$ cat src/rtl/multicycle_control_pkg.sv
// Shared types and constants for the multi-cycle CPU control sequencer:
// state encoding, instruction fields, ALU codes and datapath mux selects.
package mc_pkg;

  typedef enum logic [3:0] {
    S_FETCH     = 4'd0,
    S_DECODE    = 4'd1,
    S_MEM_ADDR  = 4'd2,
    S_MEM_READ  = 4'd3,
    S_MEM_WB    = 4'd4,
    S_MEM_WRITE = 4'd5,
    S_R_EXEC    = 4'd6,
    S_R_WB      = 4'd7,
    S_I_EXEC    = 4'd8,
    S_I_WB      = 4'd9,
    S_BRANCH    = 4'd10,
    S_JUMP      = 4'd11,
    S_JAL       = 4'd12,
    S_JR        = 4'd13,
    S_HALT      = 4'd14
  } mc_state_e;

  localparam logic [5:0] OP_RTYPE = 6'h00;
  localparam logic [5:0] OP_J     = 6'h02;
  localparam logic [5:0] OP_JAL   = 6'h03;
  localparam logic [5:0] OP_BEQ   = 6'h04;
  localparam logic [5:0] OP_BNE   = 6'h05;
  localparam logic [5:0] OP_ADDI  = 6'h08;
  localparam logic [5:0] OP_XORI  = 6'h0E;
  localparam logic [5:0] OP_LW    = 6'h23;
  localparam logic [5:0] OP_SW    = 6'h2B;

  localparam logic [5:0] FN_JR  = 6'h08;
  localparam logic [5:0] FN_ADD = 6'h20;
  localparam logic [5:0] FN_SUB = 6'h22;
  localparam logic [5:0] FN_SLT = 6'h2A;

  localparam logic [3:0] ALU_ADD = 4'b0010;
  localparam logic [3:0] ALU_SUB = 4'b0110;
  localparam logic [3:0] ALU_SLT = 4'b0111;
  localparam logic [3:0] ALU_XOR = 4'b1101;

  localparam logic [1:0] REGDST_RT  = 2'd0;
  localparam logic [1:0] REGDST_RD  = 2'd1;
  localparam logic [1:0] REGDST_R31 = 2'd2;

  localparam logic [1:0] WB_ALUOUT = 2'd0;
  localparam logic [1:0] WB_MDR    = 2'd1;
  localparam logic [1:0] WB_PC     = 2'd2;

  localparam logic [1:0] SRCB_REGB    = 2'd0;
  localparam logic [1:0] SRCB_FOUR    = 2'd1;
  localparam logic [1:0] SRCB_IMM     = 2'd2;
  localparam logic [1:0] SRCB_IMM_SH2 = 2'd3;

  localparam logic [1:0] PCSRC_ALU    = 2'd0;
  localparam logic [1:0] PCSRC_ALUOUT = 2'd1;
  localparam logic [1:0] PCSRC_JUMP   = 2'd2;
  localparam logic [1:0] PCSRC_REGA   = 2'd3;

  // R-type ALU operation; JR never reaches R_EXEC so anything unknown adds
  function automatic logic [3:0] rtype_alu(input logic [5:0] funct);
    case (funct)
      FN_SUB:  return ALU_SUB;
      FN_SLT:  return ALU_SLT;
      default: return ALU_ADD;
    endcase
  endfunction

  function automatic logic is_retire(input mc_state_e state, input logic mem_ready);
    case (state)
      S_MEM_WB, S_R_WB, S_I_WB, S_BRANCH, S_JUMP, S_JAL, S_JR: return 1'b1;
      S_MEM_WRITE: return mem_ready;
      default:     return 1'b0;
    endcase
  endfunction

endpackage

$ cat src/rtl/multicycle_control_if.sv
// Bundle of instruction fields, datapath status and control strobes between
// the sequencer (slave) and the datapath/memory side (master).
interface multicycle_control_if #(
  parameter int INSTR_CNT_W = 32
);
  logic [5:0]             opcode;
  logic [5:0]             funct;
  logic                   alu_zero;
  logic                   mem_ready;
  logic                   pc_write;
  logic                   iord;
  logic                   mem_read;
  logic                   mem_write;
  logic                   ir_write;
  logic                   reg_write;
  logic [1:0]             reg_dst;
  logic [1:0]             wb_sel;
  logic                   alu_src_a;
  logic [1:0]             alu_src_b;
  logic [3:0]             alu_ctl;
  logic [1:0]             pc_source;
  logic                   halt;
  logic [3:0]             state_o;
  logic [INSTR_CNT_W-1:0] instr_count;

  modport slave (
    input  opcode, funct, alu_zero, mem_ready,
    output pc_write, iord, mem_read, mem_write, ir_write, reg_write,
           reg_dst, wb_sel, alu_src_a, alu_src_b, alu_ctl, pc_source,
           halt, state_o, instr_count
  );

  modport master (
    output opcode, funct, alu_zero, mem_ready,
    input  pc_write, iord, mem_read, mem_write, ir_write, reg_write,
           reg_dst, wb_sel, alu_src_a, alu_src_b, alu_ctl, pc_source,
           halt, state_o, instr_count
  );
endinterface

$ cat src/rtl/multicycle_control_next_state.sv
// Combinational next-state decode for the multi-cycle sequencer; memory
// states hold until mem_ready and DECODE dispatches on opcode/funct.
module mc_next_state
  import mc_pkg::*;
(
  input  mc_state_e  state_i,
  input  logic [5:0] opcode_i,
  input  logic [5:0] funct_i,
  input  logic       mem_ready_i,
  output mc_state_e  state_d_o
);

  always_comb begin
    state_d_o = state_i;
    case (state_i)
      S_FETCH:     state_d_o = mem_ready_i ? S_DECODE : S_FETCH;
      S_DECODE: begin
        case (opcode_i)
          OP_LW, OP_SW:     state_d_o = S_MEM_ADDR;
          OP_RTYPE: begin
            if (funct_i == FN_JR) begin
              state_d_o = S_JR;
            end else if (funct_i == FN_ADD || funct_i == FN_SUB || funct_i == FN_SLT) begin
              state_d_o = S_R_EXEC;
            end else begin
              state_d_o = S_HALT;
            end
          end
          OP_ADDI, OP_XORI: state_d_o = S_I_EXEC;
          OP_BEQ, OP_BNE:   state_d_o = S_BRANCH;
          OP_J:             state_d_o = S_JUMP;
          OP_JAL:           state_d_o = S_JAL;
          default:          state_d_o = S_HALT;
        endcase
      end
      S_MEM_ADDR:  state_d_o = (opcode_i == OP_LW) ? S_MEM_READ : S_MEM_WRITE;
      S_MEM_READ:  state_d_o = mem_ready_i ? S_MEM_WB : S_MEM_READ;
      S_MEM_WRITE: state_d_o = mem_ready_i ? S_FETCH : S_MEM_WRITE;
      S_R_EXEC:    state_d_o = S_R_WB;
      S_I_EXEC:    state_d_o = S_I_WB;
      S_MEM_WB, S_R_WB, S_I_WB, S_BRANCH, S_JUMP, S_JAL, S_JR:
                   state_d_o = S_FETCH;
      S_HALT:      state_d_o = S_HALT;
      default:     state_d_o = S_HALT;
    endcase
  end

endmodule

$ cat src/rtl/multicycle_control.sv
// Multi-cycle CPU control sequencer: state register, Moore output decode of
// every datapath select/enable, and a retired-instruction counter.
module multicycle_control
  import mc_pkg::*;
#(
  parameter int INSTR_CNT_W = 32
) (
  input logic                 clk,
  input logic                 reset,
  multicycle_control_if.slave bus
);

  mc_state_e              state_q, state_d;
  logic [INSTR_CNT_W-1:0] instr_count_q;

  logic       pc_write, iord, mem_read, mem_write, ir_write, reg_write;
  logic       alu_src_a, halt;
  logic [1:0] reg_dst, wb_sel, alu_src_b, pc_source;
  logic [3:0] alu_ctl;

  mc_next_state u_next_state (
    .state_i     (state_q),
    .opcode_i    (bus.opcode),
    .funct_i     (bus.funct),
    .mem_ready_i (bus.mem_ready),
    .state_d_o   (state_d)
  );

  // Reset takes priority, so an instruction cut short never retires
  always_ff @(posedge clk) begin
    if (!reset) begin
      state_q       <= S_FETCH;
      instr_count_q <= '0;
    end else begin
      state_q <= state_d;
      if (is_retire(state_q, bus.mem_ready)) begin
        instr_count_q <= instr_count_q + INSTR_CNT_W'(1);
      end
    end
  end

  always_comb begin
    pc_write  = 1'b0;
    iord      = 1'b0;
    mem_read  = 1'b0;
    mem_write = 1'b0;
    ir_write  = 1'b0;
    reg_write = 1'b0;
    reg_dst   = REGDST_RT;
    wb_sel    = WB_ALUOUT;
    alu_src_a = 1'b0;
    alu_src_b = SRCB_REGB;
    alu_ctl   = ALU_ADD;
    pc_source = PCSRC_ALU;
    halt      = 1'b0;
    case (state_q)
      S_FETCH: begin
        mem_read  = 1'b1;
        ir_write  = bus.mem_ready;
        pc_write  = bus.mem_ready;
        alu_src_b = SRCB_FOUR;
        pc_source = PCSRC_ALU;
      end
      // Speculative branch target computed while the opcode is decoded
      S_DECODE: alu_src_b = SRCB_IMM_SH2;
      S_MEM_ADDR: begin
        alu_src_a = 1'b1;
        alu_src_b = SRCB_IMM;
      end
      S_MEM_READ: begin
        iord     = 1'b1;
        mem_read = 1'b1;
      end
      S_MEM_WB: begin
        reg_write = 1'b1;
        reg_dst   = REGDST_RT;
        wb_sel    = WB_MDR;
      end
      S_MEM_WRITE: begin
        iord      = 1'b1;
        mem_write = 1'b1;
      end
      S_R_EXEC: begin
        alu_src_a = 1'b1;
        alu_src_b = SRCB_REGB;
        alu_ctl   = rtype_alu(bus.funct);
      end
      S_R_WB: begin
        reg_write = 1'b1;
        reg_dst   = REGDST_RD;
        wb_sel    = WB_ALUOUT;
      end
      S_I_EXEC: begin
        alu_src_a = 1'b1;
        alu_src_b = SRCB_IMM;
        alu_ctl   = (bus.opcode == OP_XORI) ? ALU_XOR : ALU_ADD;
      end
      S_I_WB: begin
        reg_write = 1'b1;
        reg_dst   = REGDST_RT;
        wb_sel    = WB_ALUOUT;
      end
      // Opcode bit 0 distinguishes BNE from BEQ
      S_BRANCH: begin
        alu_src_a = 1'b1;
        alu_src_b = SRCB_REGB;
        alu_ctl   = ALU_SUB;
        pc_source = PCSRC_ALUOUT;
        pc_write  = bus.opcode[0] ? ~bus.alu_zero : bus.alu_zero;
      end
      S_JUMP: begin
        pc_source = PCSRC_JUMP;
        pc_write  = 1'b1;
      end
      S_JAL: begin
        pc_source = PCSRC_JUMP;
        pc_write  = 1'b1;
        reg_write = 1'b1;
        reg_dst   = REGDST_R31;
        wb_sel    = WB_PC;
      end
      S_JR: begin
        pc_source = PCSRC_REGA;
        pc_write  = 1'b1;
      end
      S_HALT:  halt = 1'b1;
      default: halt = 1'b1;
    endcase
  end

  assign bus.pc_write    = pc_write;
  assign bus.iord        = iord;
  assign bus.mem_read    = mem_read;
  assign bus.mem_write   = mem_write;
  assign bus.ir_write    = ir_write;
  assign bus.reg_write   = reg_write;
  assign bus.reg_dst     = reg_dst;
  assign bus.wb_sel      = wb_sel;
  assign bus.alu_src_a   = alu_src_a;
  assign bus.alu_src_b   = alu_src_b;
  assign bus.alu_ctl     = alu_ctl;
  assign bus.pc_source   = pc_source;
  assign bus.halt        = halt;
  assign bus.state_o     = state_q;
  assign bus.instr_count = instr_count_q;

endmodule

$ cat src/flat_wrapper.sv
// flat-port wrapper written by rule: the top's interface ports become plain ports
module multicycle_control_flat import mc_pkg::*;
#(
  parameter int INSTR_CNT_W = 32
)
  (clk, reset, bus_opcode, bus_funct, bus_alu_zero, bus_mem_ready, bus_pc_write, bus_iord, bus_mem_read, bus_mem_write, bus_ir_write, bus_reg_write, bus_reg_dst, bus_wb_sel, bus_alu_src_a, bus_alu_src_b, bus_alu_ctl, bus_pc_source, bus_halt, bus_state_o, bus_instr_count);
  multicycle_control_if #(.INSTR_CNT_W(INSTR_CNT_W)) bus_i ();
  input logic clk;
  input logic reset;
  input wire logic [$bits(bus_i.opcode)-1:0] bus_opcode;
  input wire logic [$bits(bus_i.funct)-1:0] bus_funct;
  input wire logic [$bits(bus_i.alu_zero)-1:0] bus_alu_zero;
  input wire logic [$bits(bus_i.mem_ready)-1:0] bus_mem_ready;
  output wire logic [$bits(bus_i.pc_write)-1:0] bus_pc_write;
  output wire logic [$bits(bus_i.iord)-1:0] bus_iord;
  output wire logic [$bits(bus_i.mem_read)-1:0] bus_mem_read;
  output wire logic [$bits(bus_i.mem_write)-1:0] bus_mem_write;
  output wire logic [$bits(bus_i.ir_write)-1:0] bus_ir_write;
  output wire logic [$bits(bus_i.reg_write)-1:0] bus_reg_write;
  output wire logic [$bits(bus_i.reg_dst)-1:0] bus_reg_dst;
  output wire logic [$bits(bus_i.wb_sel)-1:0] bus_wb_sel;
  output wire logic [$bits(bus_i.alu_src_a)-1:0] bus_alu_src_a;
  output wire logic [$bits(bus_i.alu_src_b)-1:0] bus_alu_src_b;
  output wire logic [$bits(bus_i.alu_ctl)-1:0] bus_alu_ctl;
  output wire logic [$bits(bus_i.pc_source)-1:0] bus_pc_source;
  output wire logic [$bits(bus_i.halt)-1:0] bus_halt;
  output wire logic [$bits(bus_i.state_o)-1:0] bus_state_o;
  output wire logic [$bits(bus_i.instr_count)-1:0] bus_instr_count;
  assign bus_i.opcode = bus_opcode;
  assign bus_i.funct = bus_funct;
  assign bus_i.alu_zero = bus_alu_zero;
  assign bus_i.mem_ready = bus_mem_ready;
  assign bus_pc_write = bus_i.pc_write;
  assign bus_iord = bus_i.iord;
  assign bus_mem_read = bus_i.mem_read;
  assign bus_mem_write = bus_i.mem_write;
  assign bus_ir_write = bus_i.ir_write;
  assign bus_reg_write = bus_i.reg_write;
  assign bus_reg_dst = bus_i.reg_dst;
  assign bus_wb_sel = bus_i.wb_sel;
  assign bus_alu_src_a = bus_i.alu_src_a;
  assign bus_alu_src_b = bus_i.alu_src_b;
  assign bus_alu_ctl = bus_i.alu_ctl;
  assign bus_pc_source = bus_i.pc_source;
  assign bus_halt = bus_i.halt;
  assign bus_state_o = bus_i.state_o;
  assign bus_instr_count = bus_i.instr_count;
  multicycle_control #(.INSTR_CNT_W(INSTR_CNT_W)) u_core (.clk(clk), .reset(reset), .bus(bus_i));
endmodule
$ cat config.mk
export PLATFORM = asap7
export DESIGN_NAME = multicycle_control_flat
export DESIGN_NICKNAME = d
export VERILOG_FILES = /design/src/rtl/multicycle_control_pkg.sv /design/src/rtl/multicycle_control_if.sv /design/src/rtl/multicycle_control_next_state.sv /design/src/rtl/multicycle_control.sv /design/src/flat_wrapper.sv
export SDC_FILE = /design/constraint.sdc
export NUM_CORES = 1
export LEC_CHECK = 0
export ABC_CLOCK_PERIOD_IN_PS = 260
export BUFFER_PORTS_ARGS = -buffer_cell BUFx2_ASAP7_75t_R
export CAP_MARGIN = 40
export CELL_PAD_IN_SITES_DETAIL_PLACEMENT = 1
export CELL_PAD_IN_SITES_GLOBAL_PLACEMENT = 1
export CORE_AREA = 1 1 10.6 10.8
export CORNER = BC
export DETAILED_ROUTE_END_ITERATION = 8
export DIE_AREA = 0 0 11.6 11.8
export HOLD_SLACK_MARGIN = 10.0
export PLACE_DENSITY = 0.89
export SKIP_CTS_REPAIR_TIMING = 1
export SLEW_MARGIN = 20
export SYNTH_ARGS = -nofsm -noshare
export SYNTH_HDL_FRONTEND = slang
export SYNTH_SLANG_ARGS = --single-unit
$ cat constraint.sdc
# times in ps, capacitances in fF
create_clock -name clk -period 260 [get_ports clk]
set_input_delay 0 -clock clk [delete_from_list [all_inputs] [get_ports clk]]
set_output_delay 0 -clock clk [all_outputs]
set_load 3 [all_outputs]
# Yosys cells after proc, flatten, opt, wreduce, memory -nomap -nowiden
# Cells that the tools add are included.
dict set report totals {
  ff_bits 36
  latch_bits 0
  ramBits 0
  romBits 0
  inputBits 16
  out_inout_bits 56
  word_cells 71
  memories 0
}
dict set report op_classes {
  addsub 1
  n_mul 0
  div_mod_pow 0
  magnitude_cmp 0
  eq_ne 25
  shifts 0
  mux 26
  bitwise 1
  n_reduce_logical 16
}
# operator n
set ops {}
lappend ops {{adder 32 x 1 -> 32 bit (second input constant)} 1}
lappend ops {{one-hot mux 4 bit (8 select lines)} 1}
lappend ops {{equality test 6 bit (second input constant)} 5}
lappend ops {{equality test 4 bit (second input constant)} 6}
lappend ops {{one-hot mux 4 bit (6 select lines)} 1}
lappend ops {{equality test 6 x 4 -> 1 bit (second input constant)} 3}
lappend ops {{equality test 4 x 3 -> 1 bit (second input constant)} 4}
lappend ops {{OR reduction 14 bit} 1}
lappend ops {{OR reduction 2 bit} 7}
lappend ops {{equality test 6 x 2 -> 1 bit (second input constant)} 2}
lappend ops {{equality test 6 x 3 -> 1 bit (second input constant)} 2}
lappend ops {{two-way mux 4 bit} 3}
lappend ops {{one-hot mux 2 bit (3 select lines)} 2}
lappend ops {{one-hot mux 4 bit (3 select lines)} 1}
lappend ops {{two-way mux 1 bit} 10}
lappend ops {{two-way mux 3 bit} 3}
lappend ops {{equality test 4 x 2 -> 1 bit (second input constant)} 2}
lappend ops {{one-hot mux 2 bit (2 select lines)} 2}
lappend ops {{OR reduction 4 bit} 2}
lappend ops {{OR reduction 7 bit} 1}
lappend ops {{zero test 6 bit} 1}
lappend ops {{one-hot mux 3 bit (2 select lines)} 1}
lappend ops {{equality test 4 x 1 -> 1 bit (second input constant)} 1}
lappend ops {{zero test 4 bit} 1}
lappend ops {{5 further kinds} 6}

# Longest topological paths before layout
# Gate-level depths: netlist of the first run.
dict set report logic_depth {
  word_depth 7
  depth_mapped 8
  depth_no_buf 6
}

# Cells and area by module
# From an unflattened synthesis of the first run, not the netlist that was laid out.
dict set report hier_totals {
  cells_unflattened 336
  area_unflattened_um2 37.879
}
# module instances cells_per_inst area_per_inst_um2
set modules_own_cells {}
lappend modules_own_cells {multicycle_control 1 279 32.382}
lappend modules_own_cells {mc_next_state 1 57 5.497}

# Least setup slack after synthesis of the first run
# Ideal clock, no wire load.
dict set report synth_timing {
  kind {register -> register}
  from {register u_core.instr_count_q[7] (netlist: u_core.bus.instr_count[7])}
  to {register u_core.instr_count_q[30] (netlist: u_core.bus.instr_count[30])}
  setup_ps 10.1
  arrival_ps 209.6
  required_time_ps 249.9
  setup_slack_ps 40.4
  stages_incl_launch_ff 8
  cell_sequence {DFFHQNx1 -> OR4x1 -> OR4x1 -> BUFx6f -> OR3x1 -> BUFx6f -> OR4x1 -> OA211x2}
}
dict set report synth_via {
  elab_chain_cells 1
}
# element line_no
set synth_lines {}
lappend synth_lines {{start, declared} multicycle_control.sv:14} ;# logic [INSTR_CNT_W-1:0] instr_count_q;
lappend synth_lines {{start signal, assigned} multicycle_control.sv:37} ;# instr_count_q <= instr_count_q + INSTR_CNT_W'(1);
lappend synth_lines {{adder 32 x 1 -> 32 bit} multicycle_control.sv:37}
# No other way between the ends.
# A chain may end at the register's enable or synchronous reset.

# Worst setup path in the final report of the first run
dict set report layout_timing {
  from {register u_core.instr_count_q[8] (netlist: u_core.bus.instr_count[8])}
  to {register u_core.instr_count_q[31] (netlist: u_core.bus.instr_count[31])}
}
# The elaborated chain is that of the path after synthesis.

==> impl_metrics.yaml, run 1 <==
placement:
  dp_cells: 462
  postPlaceCellArea_um2: 43.40
  dpl.hpwl_um: 685.6
  pre_cts_slack_ps: 18.27
  routabilityCongestion: 0.5359
  portBuffers: 71
routing:
  postRouteAntennaNets: 0
  wl_um: 872
  via_count: 3174
  drt_iter0_drc: 80
  drt_first_pass_iters: 3
  drcViolationCount: 0
  vias_per_cell: 6.725
  wl_per_cell_um: 1.847
sta:
  tns_ps: 0
  skew_ps: 3.624
  postLayoutSetupSlackWorst_ps: 17.75
  holdWs_ps: 8.909
  slew_headroom_pct: 57.64
  fmax_mhz: 4128
  fin_crit_sh_pct: 93.17
  fin_crit_ps: 242.2
  drv_slew: 0
  hold_violations: 0
  grt_setup_unrepaired: "no"
  worst_slew_pin_slew_ps: 135.5
  setup_violations: 0
final_layout:
  instances_no_fill: 472
  drive_gt1_share_pct: 41.00
  fin_area_um2: 44.29
  fin_nets: 415
  diodes: 0
  area_delta_synth_final_pct: 20.13
global_route:
  overflow: 0
  grt_pass1_wl_mm: 1.428
  use_m2_pct: 15.88
  grt_pass1_vias: 3124
  top_usage_layer: "M3"
  grt_max_degree: 46
  m3_usage_pct: 17.24
  grtUsagem4_pct: 2.181
  grtUsageTotal_pct: 7.803
power_and_ir_drop:
  power_density_nw_per_um2: 18080
  vdd_drop_max_mv: 4.215
  p_leak_nw: 29.46
cts:
  insertion_delay_ps: 39
  h-tree-depth: 2
  path_clk_slew_ps: 27
  clockBufferDepth: 2
  clock_sinks: 36
  cts_tree: "built"
  numCtsBuffers: 5
  root_buffer: "BUFx2"
setup_path:
  critical_path.top_delay_family: "simple AND/OR/NAND/NOR gates"
  cpPeakStageDelay_ps: 49
  path_max_fanout: 10
  crit_chain: "OR4x1 > OR4x1 > OR3x1 > NOR2x1 > AND5x1 > AO21x1"
  crit_buf_inv: 0
  worst_setup_path_end_kind: "register"
  cp_slowest_cell: "DFFHQNx1"
  cp_data_arrival_time_ps: 274
  cp-start-kind: "register"
  crit_top_cell: "OR4x1"
  crit_required_ps: 292
  timing_worst_setup_path_type: "register to register"
die:
  die_h_um: 11.80
  core_um2: 92.90
  io_pins: 72
  dieArea_um2: 136.9
  start_util_pct: 39.69
  fp-row-count: 36
  dieWidth_um: 11.60
yosys:
  postSynthAreaPerCell_um2: 0.1124
  synth_seq_area_share_pct: 28.47
  synth_nets: 344
  netlist_instances: 328
  netlist_area_um2: 36.87
  ys_ff_latch: 36
  ys_types: 38
  ys_warn_count: 1
worst_hold_path:
  hold_class: "input pin to register"
run:
  drv_cap: 0
status:
  status: "completed"
-- synthesized netlist by cell type (all sizes together) --
library cell,n,share of area (%)
OAI22,1,0.40
BUF,21,4.9
NAND2,4,0.95
OR4,12,3.4
DFFHQN,36,28
AO221,1,0.40
AO22,2,0.71
NOR2,11,2.6
XNOR2,6,2.6
AOI21,2,0.63
OR3,27,6.6
AND2,29,6.9
NOR3,3,1.3
AO31,1,0.63
AND4,6,1.7
AO21,24,5.7
OR5,6,1.9
OA21,12,3.3
OR2,7,1.7
AND3,28,6.6
AO32,4,1.3
AOI211,1,0.47
AOI22,1,0.40
INV,55,6.6
OA31,3,1.8
OA211,5,1.6
XOR2,1,0.43
OAI21,10,3.2
AND5,9,2.8
-- per-layer routing --
metal	routed length, um	vias up
M1	-	1279
M6	0	0
M5	43	0
M2	321	1700
M7	0	-
M4	52	51
M3	454	144
-- worst reg2reg max path, stage delays in order (launching register included) --
cell and delay (ps):
DFFHQNx1 49, OR4x1 32, OR4x1 46, OR3x1 50, NOR2x1 15, AND5x1 31, AO21x1 13
-- cells in the final DEF (no fill, tap or decap), types with 2 or more instances in the layout --
cell type   n
OR4x2       2
AO32x1      4
AND2x2     29
OR5x1       6
AND3x1     28
OA211x2     5
AND4x1      6
NAND2x1     4
NOR3x1      3
AO22x1      2
OR2x2       6
DFFHQNx1   36
OAI21x1    10
NOR2x1     11
AND5x1      9
OA21x2     12
OA31x2      3
OR4x1      10
BUFx2      79
AOI21x1     2
OR3x2       2
BUFx3      12
INVx1      53
INVx3       2
AO21x1     24
OR3x1      24
XNOR2x2     6
-- area by class of cell --
class,count,area [um2]
clock inverter,1,0.07290
sequential,36,10.50
clock buffer,7,0.6707
inverter,55,2.449
multi-input combinational,216,22.13
fill,698,48.61
tap,72,2.100
timing repair buffer,85,6.371
-- registers in the layout, indices dropped and copies added (netlist names) --
register,count
u_core.bus.instr_count,32
u_core.bus.state_o,4
-- final timing paths --
kind	to	slack (ps)	from	cells past startpoint
max reg2reg	u_core.bus.instr_count[31]	18	u_core.bus.instr_count[8]	6
min	u_core.bus.instr_count[28]	9	reset	2
min reg2reg	u_core.bus.instr_count[9]	43	u_core.bus.instr_count[9]	1
max	u_core.bus.instr_count[31]	18	u_core.bus.instr_count[8]	6
-- where the power goes --
group | switching (W) | total, W | internal [W]
registers | 0.0000192 | 0.000249 | 0.000230
clock network | 0.0000728 | 0.000132 | 0.0000589
logic | 0.000221 | 0.000420 | 0.000199
total | 0.000313 | 0.000801 | 0.000488
-- through the flow --
step / power, W / util, %
2_1_floorplan: 0.0005791 / -
3_3_place_gp: 0.0006735 / 46.72
3_5_place_dp: 0.0006782 / 46.72
4_1_cts: 0.0008035 / 47.52
5_1_grt: 0.0008283 / 47.68
6_report: 0.0008007 / 47.68
-- logic make-up after synthesis --
kind of cell,Yosys count,synth area share [%]
AOI/OAI and AO/OA,67,20.44
xor gates and xnor gates,7,3.045
buffers and inverters,76,11.51
DFF,36,28.47
and+or+nand+nor,142,36.54
Note: power is estimated with default switching activity, not from simulation.
==> inputs of run 2 (changes only) <==
--- a/config.mk
+++ b/config.mk
@@ -17,7 +17,7 @@
 export HOLD_SLACK_MARGIN = 10.0
 export PLACE_DENSITY = 0.89
 export SKIP_CTS_REPAIR_TIMING = 1
-export SLEW_MARGIN = 20
+export SLEW_MARGIN = 40
 export SYNTH_ARGS = -nofsm -noshare
 export SYNTH_HDL_FRONTEND = slang
 export SYNTH_SLANG_ARGS = --single-unit
==> constraint.sdc (replaced) <==
# times in ps, capacitances in fF
create_clock -name clk -period 260 [get_ports clk]
set_input_delay 13 -clock clk [delete_from_list [all_inputs] [get_ports clk]]
set_output_delay 13 -clock clk [all_outputs]
set_load 3 [all_outputs]
==> run 2 against run 1 <==
Effect of this change:
- clock power fell by 5%
- critical path depth rose by 1
- first-iteration DRC count rose by 34%
- via count fell by 1.5%
- sequential share of layout area rose by 0.16 points
- cell count fell by 0.85%
- non-clock buffer count fell by 3
- core utilization fell by 0.33 points
- routed wire length fell by 4.7%
- critical path type unchanged
- largest cell class unchanged
==> impl_metrics.yaml, run 2 (same netlist as run 1, synthesis figures left out) <==
setup_path:
  path_max_fanout: 11
  cp_slowest_cell: "DFFHQNx1"
  crit_chain: "INVx3 > AND2x2 > AOI22x1 > OR3x1 > BUFx3 > OR3x1 > AOI21x1"
  critical_path.top_delay_family: "simple AND/OR/NAND/NOR gates"
  crit_buf_inv: 2
  cp_data_arrival_time_ps: 269
  worst_r2r_endpoint: "u_core.bus.instr_count[9]"
  timing_worst_setup_path_type: "register to register"
  crit_top_cell: "OR3x1"
  worst_setup_path_end_kind: "register"
  cp-start-kind: "register"
  rr_startpoint: "u_core.bus.state_o[2]"
  r2r_slack_ps: 19
  crit_required_ps: 288
  cpPeakStageDelay_ps: 56
  ff2ff_path_depth: 7
cts:
  clockBufferDepth: 2
  h-tree-depth: 2
  clock_sinks: 36
  numCtsBuffers: 5
  cts_tree: "built"
  insertion_delay_ps: 38
  path_clk_slew_ps: 24
  root_buffer: "BUFx2"
power_and_ir_drop:
  power_density_nw_per_um2: 17970
  p_leak_nw: 29.24
  vdd_drop_max_mv: 5.636
sta:
  skew_ps: 3.121
  grt_setup_unrepaired: "no"
  fmax_mhz: 4154
  slew_headroom_pct: 62.16
  setup_violations: 0
  hold_violations: 0
  worst_slew_pin_slew_ps: 121.1
  tns_ps: 0
  fin_crit_sh_pct: 92.58
  fin_crit_ps: 240.7
  drv_slew: 0
global_route:
  grt_pass1_vias: 3026
  grt_max_degree: 46
  overflow: 0
  grt_pass1_wl_mm: 1.370
  grtUsageTotal_pct: 7.479
final_layout:
  drive_gt1_share_pct: 40.40
  fill_cells: 682
  fin_nets: 412
  largest_reg_flops: 32
  area_delta_synth_final_pct: 19.30
  layout_common_cells: "BUFx2, INVx1, DFFHQNx1, AND2x2, AND3x1"
  instances_no_fill: 468
  diodes: 0
  final_common_cell: "BUFx2"
die:
  start_util_pct: 39.69
  io_pins: 72
  dieArea_um2: 136.9
  dieWidth_um: 11.60
  fp-row-count: 36
  die_h_um: 11.80
  core_um2: 92.90
run:
  drv_cap: 0
worst_hold_path:
  whs_endpoint: "u_core.bus.state_o[2]"
  hold_class: "input pin to register"
  holdPathStages: 4
  hold_start: "bus_opcode[4]"
routing:
  wl_um: 831
  vias_per_cell: 6.679
  drcViolationCount: 0
  drt_iter0_drc: 107
  postRouteAntennaNets: 0
  wl_per_cell_um: 1.776
  drt_first_pass_iters: 3
  via_count: 3126
placement:
  dp_cells: 461
  portBuffers: 71
  dpl.hpwl_um: 661
  routabilityCongestion: 0.5378
status:
  status: "completed"
## run 2: changes by cell type in the layout (fill, tap and decap cells not counted)
cell,change
BUFx2,-2
BUFx3,-1
INVx3,-1
## run 2: stage by stage
step / utilization [%] / worst slack, ps / area, um2 / total power, W / hold WS, ps
after floorplan: - / 40.35 / 36.87 / 0.0005791 / 38.96
after global placement: 46.63 / 22.94 / 43.32 / 0.0006714 / 41.74
after detailed placement: 46.63 / 19.80 / 43.32 / 0.0006755 / 42.74
after CTS: 47.35 / 21.34 / 43.99 / 0.0007935 / 17.00
after global routing: 47.35 / 12.82 / 43.99 / 0.0008175 / 16.27
final: 47.35 / 19.29 / 43.99 / 0.0007907 / 18.30
## run 2: area by class of cell
class,count,area (um2),share of cell area (%)
Multi-Input combinational cell,216,22.13,50.31
Sequential cell,36,10.50,23.86
Timing Repair Buffer,82,6.138,13.95
Inverter,55,2.449,5.568
Tap cell,72,2.100,4.773
Clock buffer,7,0.6707,1.525
## run 2: worst max path at each step
stage,from,to,slack (ps),cells after the start
2_1_floorplan,u_core.bus.instr_count[7],u_core.bus.instr_count[30],40,7
3_3_place_gp,u_core.bus.instr_count[8],u_core.bus.instr_count[30],23,5
3_5_place_dp,u_core.bus.instr_count[7],u_core.bus.instr_count[30],20,5
4_1_cts,u_core.bus.state_o[2],u_core.bus.instr_count[9],21,7
5_1_grt,u_core.bus.state_o[2],u_core.bus.instr_count[9],13,7
6_report,u_core.bus.state_o[2],u_core.bus.instr_count[9],19,7
## run 2: metal layers
metal / up-vias / global-route usage, % / wire length, um
M1: 1272 / - / -
M2: 1657 / 15.56 / 309
M3: 145 / 15.74 / 411
M4: 52 / 2.210 / 59
M5: 0 / 2.911 / 51
M6: 0 / 0 / 0
M7: - / 0 / 0
## run 2: where the power goes
part / internal [W] / switching [W] / leakage [nW]
registers: 0.000230 / 0.0000185 / 5.93
logic: 0.000195 / 0.000222 / 22.8
clock network: 0.0000568 / 0.0000686 / 0.489
## run 2: worst reg2reg max path: stages (launching register included)
cell,delay [ps]
DFFHQNx1,56
INVx3,18
AND2x2,20
AOI22x1,18
OR3x1,46
BUFx3,34
OR3x1,29
AOI21x1,10
==> inputs of run 3 (changes only) <==
--- a/config.mk
+++ b/config.mk
@@ -5,17 +5,18 @@
 export SDC_FILE = /design/constraint.sdc
 export NUM_CORES = 1
 export LEC_CHECK = 0
+export ABC_AREA = 1
 export ABC_CLOCK_PERIOD_IN_PS = 260
 export BUFFER_PORTS_ARGS = -buffer_cell BUFx2_ASAP7_75t_R
 export CAP_MARGIN = 40
 export CELL_PAD_IN_SITES_DETAIL_PLACEMENT = 1
 export CELL_PAD_IN_SITES_GLOBAL_PLACEMENT = 1
-export CORE_AREA = 1 1 10.6 10.8
+export CORE_AREA = 1 1 11.3 11.5
 export CORNER = BC
 export DETAILED_ROUTE_END_ITERATION = 8
-export DIE_AREA = 0 0 11.6 11.8
+export DIE_AREA = 0 0 12.3 12.5
 export HOLD_SLACK_MARGIN = 10.0
-export PLACE_DENSITY = 0.89
+export PLACE_DENSITY = 0.88
 export SKIP_CTS_REPAIR_TIMING = 1
 export SLEW_MARGIN = 40
 export SYNTH_ARGS = -nofsm -noshare
==> run 3 against run 2 <==
Effect of this change:
- worst setup slack worse by 4.2 ps
- count of clock-buffer cells in the layout increased by 1
- non-clock buffer count down 6
- cell count grew 15%
- core utilization grew 0.99 points
- global-route usage is 0.56 points higher
- clock power grew 30%
- largest power group unchanged
==> impl_metrics.yaml, run 3 <==
routing:
  wl_um: 971
  drt_first_pass_iters: 3
  top_layer: "M5"
  postRouteAntennaNets: 0
  wl_m3_um: 508
  wl_m2_um: 351
  wl_per_cell_um: 1.798
  drcViolationCount: 0
  via_count: 3367
  vias_per_cell: 6.235
  route.m4.wl_um: 67
  drt_iter0_drc: 48
die:
  core_um2: 105.3
  dieArea_um2: 153.8
  die_h_um: 12.50
  fp-row-count: 38
  io_pins: 72
  dieWidth_um: 12.30
  start_util_pct: 41.04
final_layout:
  area_delta_synth_final_pct: 17.78
  largest_reg_flops: 32
  drive_gt1_share_pct: 30.82
  fin_nets: 479
  layout_common_cells: "BUFx2, NOR2x1, INVx1, NAND2x1, DFFHQNx1"
  fill_cells: 795
  multi_input_area_um2: 28.69
  final_common_cell: "BUFx2"
  diodes: 0
  ff_latch_area_um2: 10.50
yosys:
  async_flop_share_pct: 0
  netlist.top_cell.by_area: "DFFHQNx1"
  synth_comb_area_leader: "simple AND/OR/NAND/NOR gates"
  synth.area.top_cells: "DFFHQNx1, NOR2x1, NAND2x1"
  synth-adder-area-share_pct: 0
  netlist_area_um2: 43.20
  yosys.area_share.simple_pct: 46.95
  synth_commonest_cells: "NOR2x1, INVx1, NAND2x1, DFFHQNx1, AND3x1"
  synthFlopType: "DFFHQNx1"
  ys_ff_latch: 36
  synth_seq_area_share_pct: 24.30
  ys_types: 32
  synth_compound_area_share_pct: 17.99
  ys_warn_count: 1
  synthXorXnorAreaFrac_pct: 1.485
  yosysMostFrequentCell: "NOR2x1"
  synthDominantCellAreaShare_pct: 24.30
  postSynthAreaPerCell_um2: 0.1111
  synth_nets: 405
  netlist_instances: 389
power_and_ir_drop:
  p_sw_share_pct: 44.40
  netSwitchingPower_w: 0.0003734
  p_int_w: 0.0004676
  power_frac_comb_pct: 49.4
  p_leak_nw: 31.42
  vdd_drop_max_mv: 6.374
  p_seq_share_pct: 31.2
  power_density_nw_per_um2: 16530
  pwr-share-clk_pct: 19.4
sta:
  fin_crit_ps: 244.9
  fmax_mhz: 4083
  drv_slew: 0
  tns_ps: 0
  slew_headroom_pct: 61.28
  hold_violations: 0
  holdWs_ps: 12.03
  setup_violations: 0
  worst_slew_pin_slew_ps: 123.9
  fin_crit_sh_pct: 94.21
  grt_setup_unrepaired: "no"
  skew_ps: 3.783
cts:
  clock_sinks: 36
  clockBufferDepth: 2
  root_buffer: "BUFx2"
  path_clk_slew_ps: 28
  cts_tree: "built"
  numCtsBuffers: 5
  insertion_delay_ps: 41
  h-tree-depth: 2
setup_path:
  cp_slowest_cell: "DFFHQNx1"
  path_max_fanout: 17
  crit_required_ps: 292
  cp_data_arrival_time_ps: 277
  worst_setup_path_end_kind: "register"
  cp-start-kind: "register"
  cpPeakStageDelay_ps: 70
  crit_chain: "NAND2x1 > INVx1 > OA21x2 > NOR2x2 > NAND2x2 > NAND2x2 > NOR2x2 > NOR2x1 > NOR2x1"
  timing_worst_setup_path_type: "register to register"
  critical_path.top_delay_family: "simple AND/OR/NAND/NOR gates"
  crit_buf_inv: 1
placement:
  portBuffers: 71
  dpl.hpwl_um: 821.6
  routabilityCongestion: 0.5186
global_route:
  grt_max_degree: 18
  grt_pass1_vias: 3574
  grt_pass1_wl_mm: 1.613
  overflow: 0
  grtUsageTotal_pct: 8.042
worst_hold_path:
  hold_class: "input pin to register"
status:
  status: "completed"
run:
  drv_cap: 0
==> run 3: final timing paths <==
check / to / start / cells past startpoint / slack, ps
worst max register to register: u_core.bus.instr_count[29] / u_core.bus.state_o[1] / 9 / 15
worst max-delay path: u_core.bus.instr_count[29] / u_core.bus.state_o[1] / 9 / 15
worst min register to register: u_core.bus.instr_count[18] / u_core.bus.instr_count[18] / 1 / 46
worst min-delay path: u_core.bus.instr_count[18] / reset / 4 / 12
==> run 3: routing by layer <==
metal | vias up | global-route usage (%)
M1 | 1390 | -
M2 | 1807 | 15.43
M5 | 0 | 2.697
M7 | - | 0
M3 | 125 | 18.03
M4 | 45 | 2.670
M6 | 0 | 0
==> run 3: kinds of logic (layout without fill, tap and decap cells) <==
kind of cell,Yosys count,after routing
simple gates,208,208
buf+inv,71,146
compound gates,70,70
flops,36,36
xor+xnor,4,4
==> run 3: tightest hold or removal path: cells and delay by family <==
family / cells / cell delay [ps]
AO/OA/AOI/OAI: 2 / 15
buffers and inverters: 2 / 36
==> run 3: final cells by class <==
cell class	instances	share of cell area, %
sequential	36	20.63
tap	76	4.355
clock buffer	8	1.862
multi-input combinational	282	56.39
inverter	62	5.759
timing repair buffer	76	11.00
==> run 3: stage by stage <==
| stage | instance area (um2) | std cells | utilization [%] | worst slack [ps] | power, W |
|---|---|---|---|---|---|
| finish | 50.88 | 540 | 48.34 | 15.06 | 0.0008410 |
| global route | 50.88 | 540 | 48.34 | 4.948 | 0.0008684 |
| CTS | 50.81 | 539 | 48.27 | 15.52 | 0.0008443 |
| detailed placement | 49.86 | 531 | 47.37 | 15.35 | 0.0006872 |
| global placement | 49.86 | 531 | 47.37 | 20.68 | 0.0006815 |
| floorplan | 43.20 | 389 | - | 50.93 | 0.0006195 |
==> run 3: power groups by stage <==
stage	Clock, W	Sequential (W)	Combinational, W
floorplan	0	0.000263	0.000356
global placement	0	0.000270	0.000411
detailed placement	0	0.000271	0.000416
CTS	0.000164	0.000262	0.000418
global route	0.000170	0.000264	0.000435
finish	0.000163	0.000262	0.000416
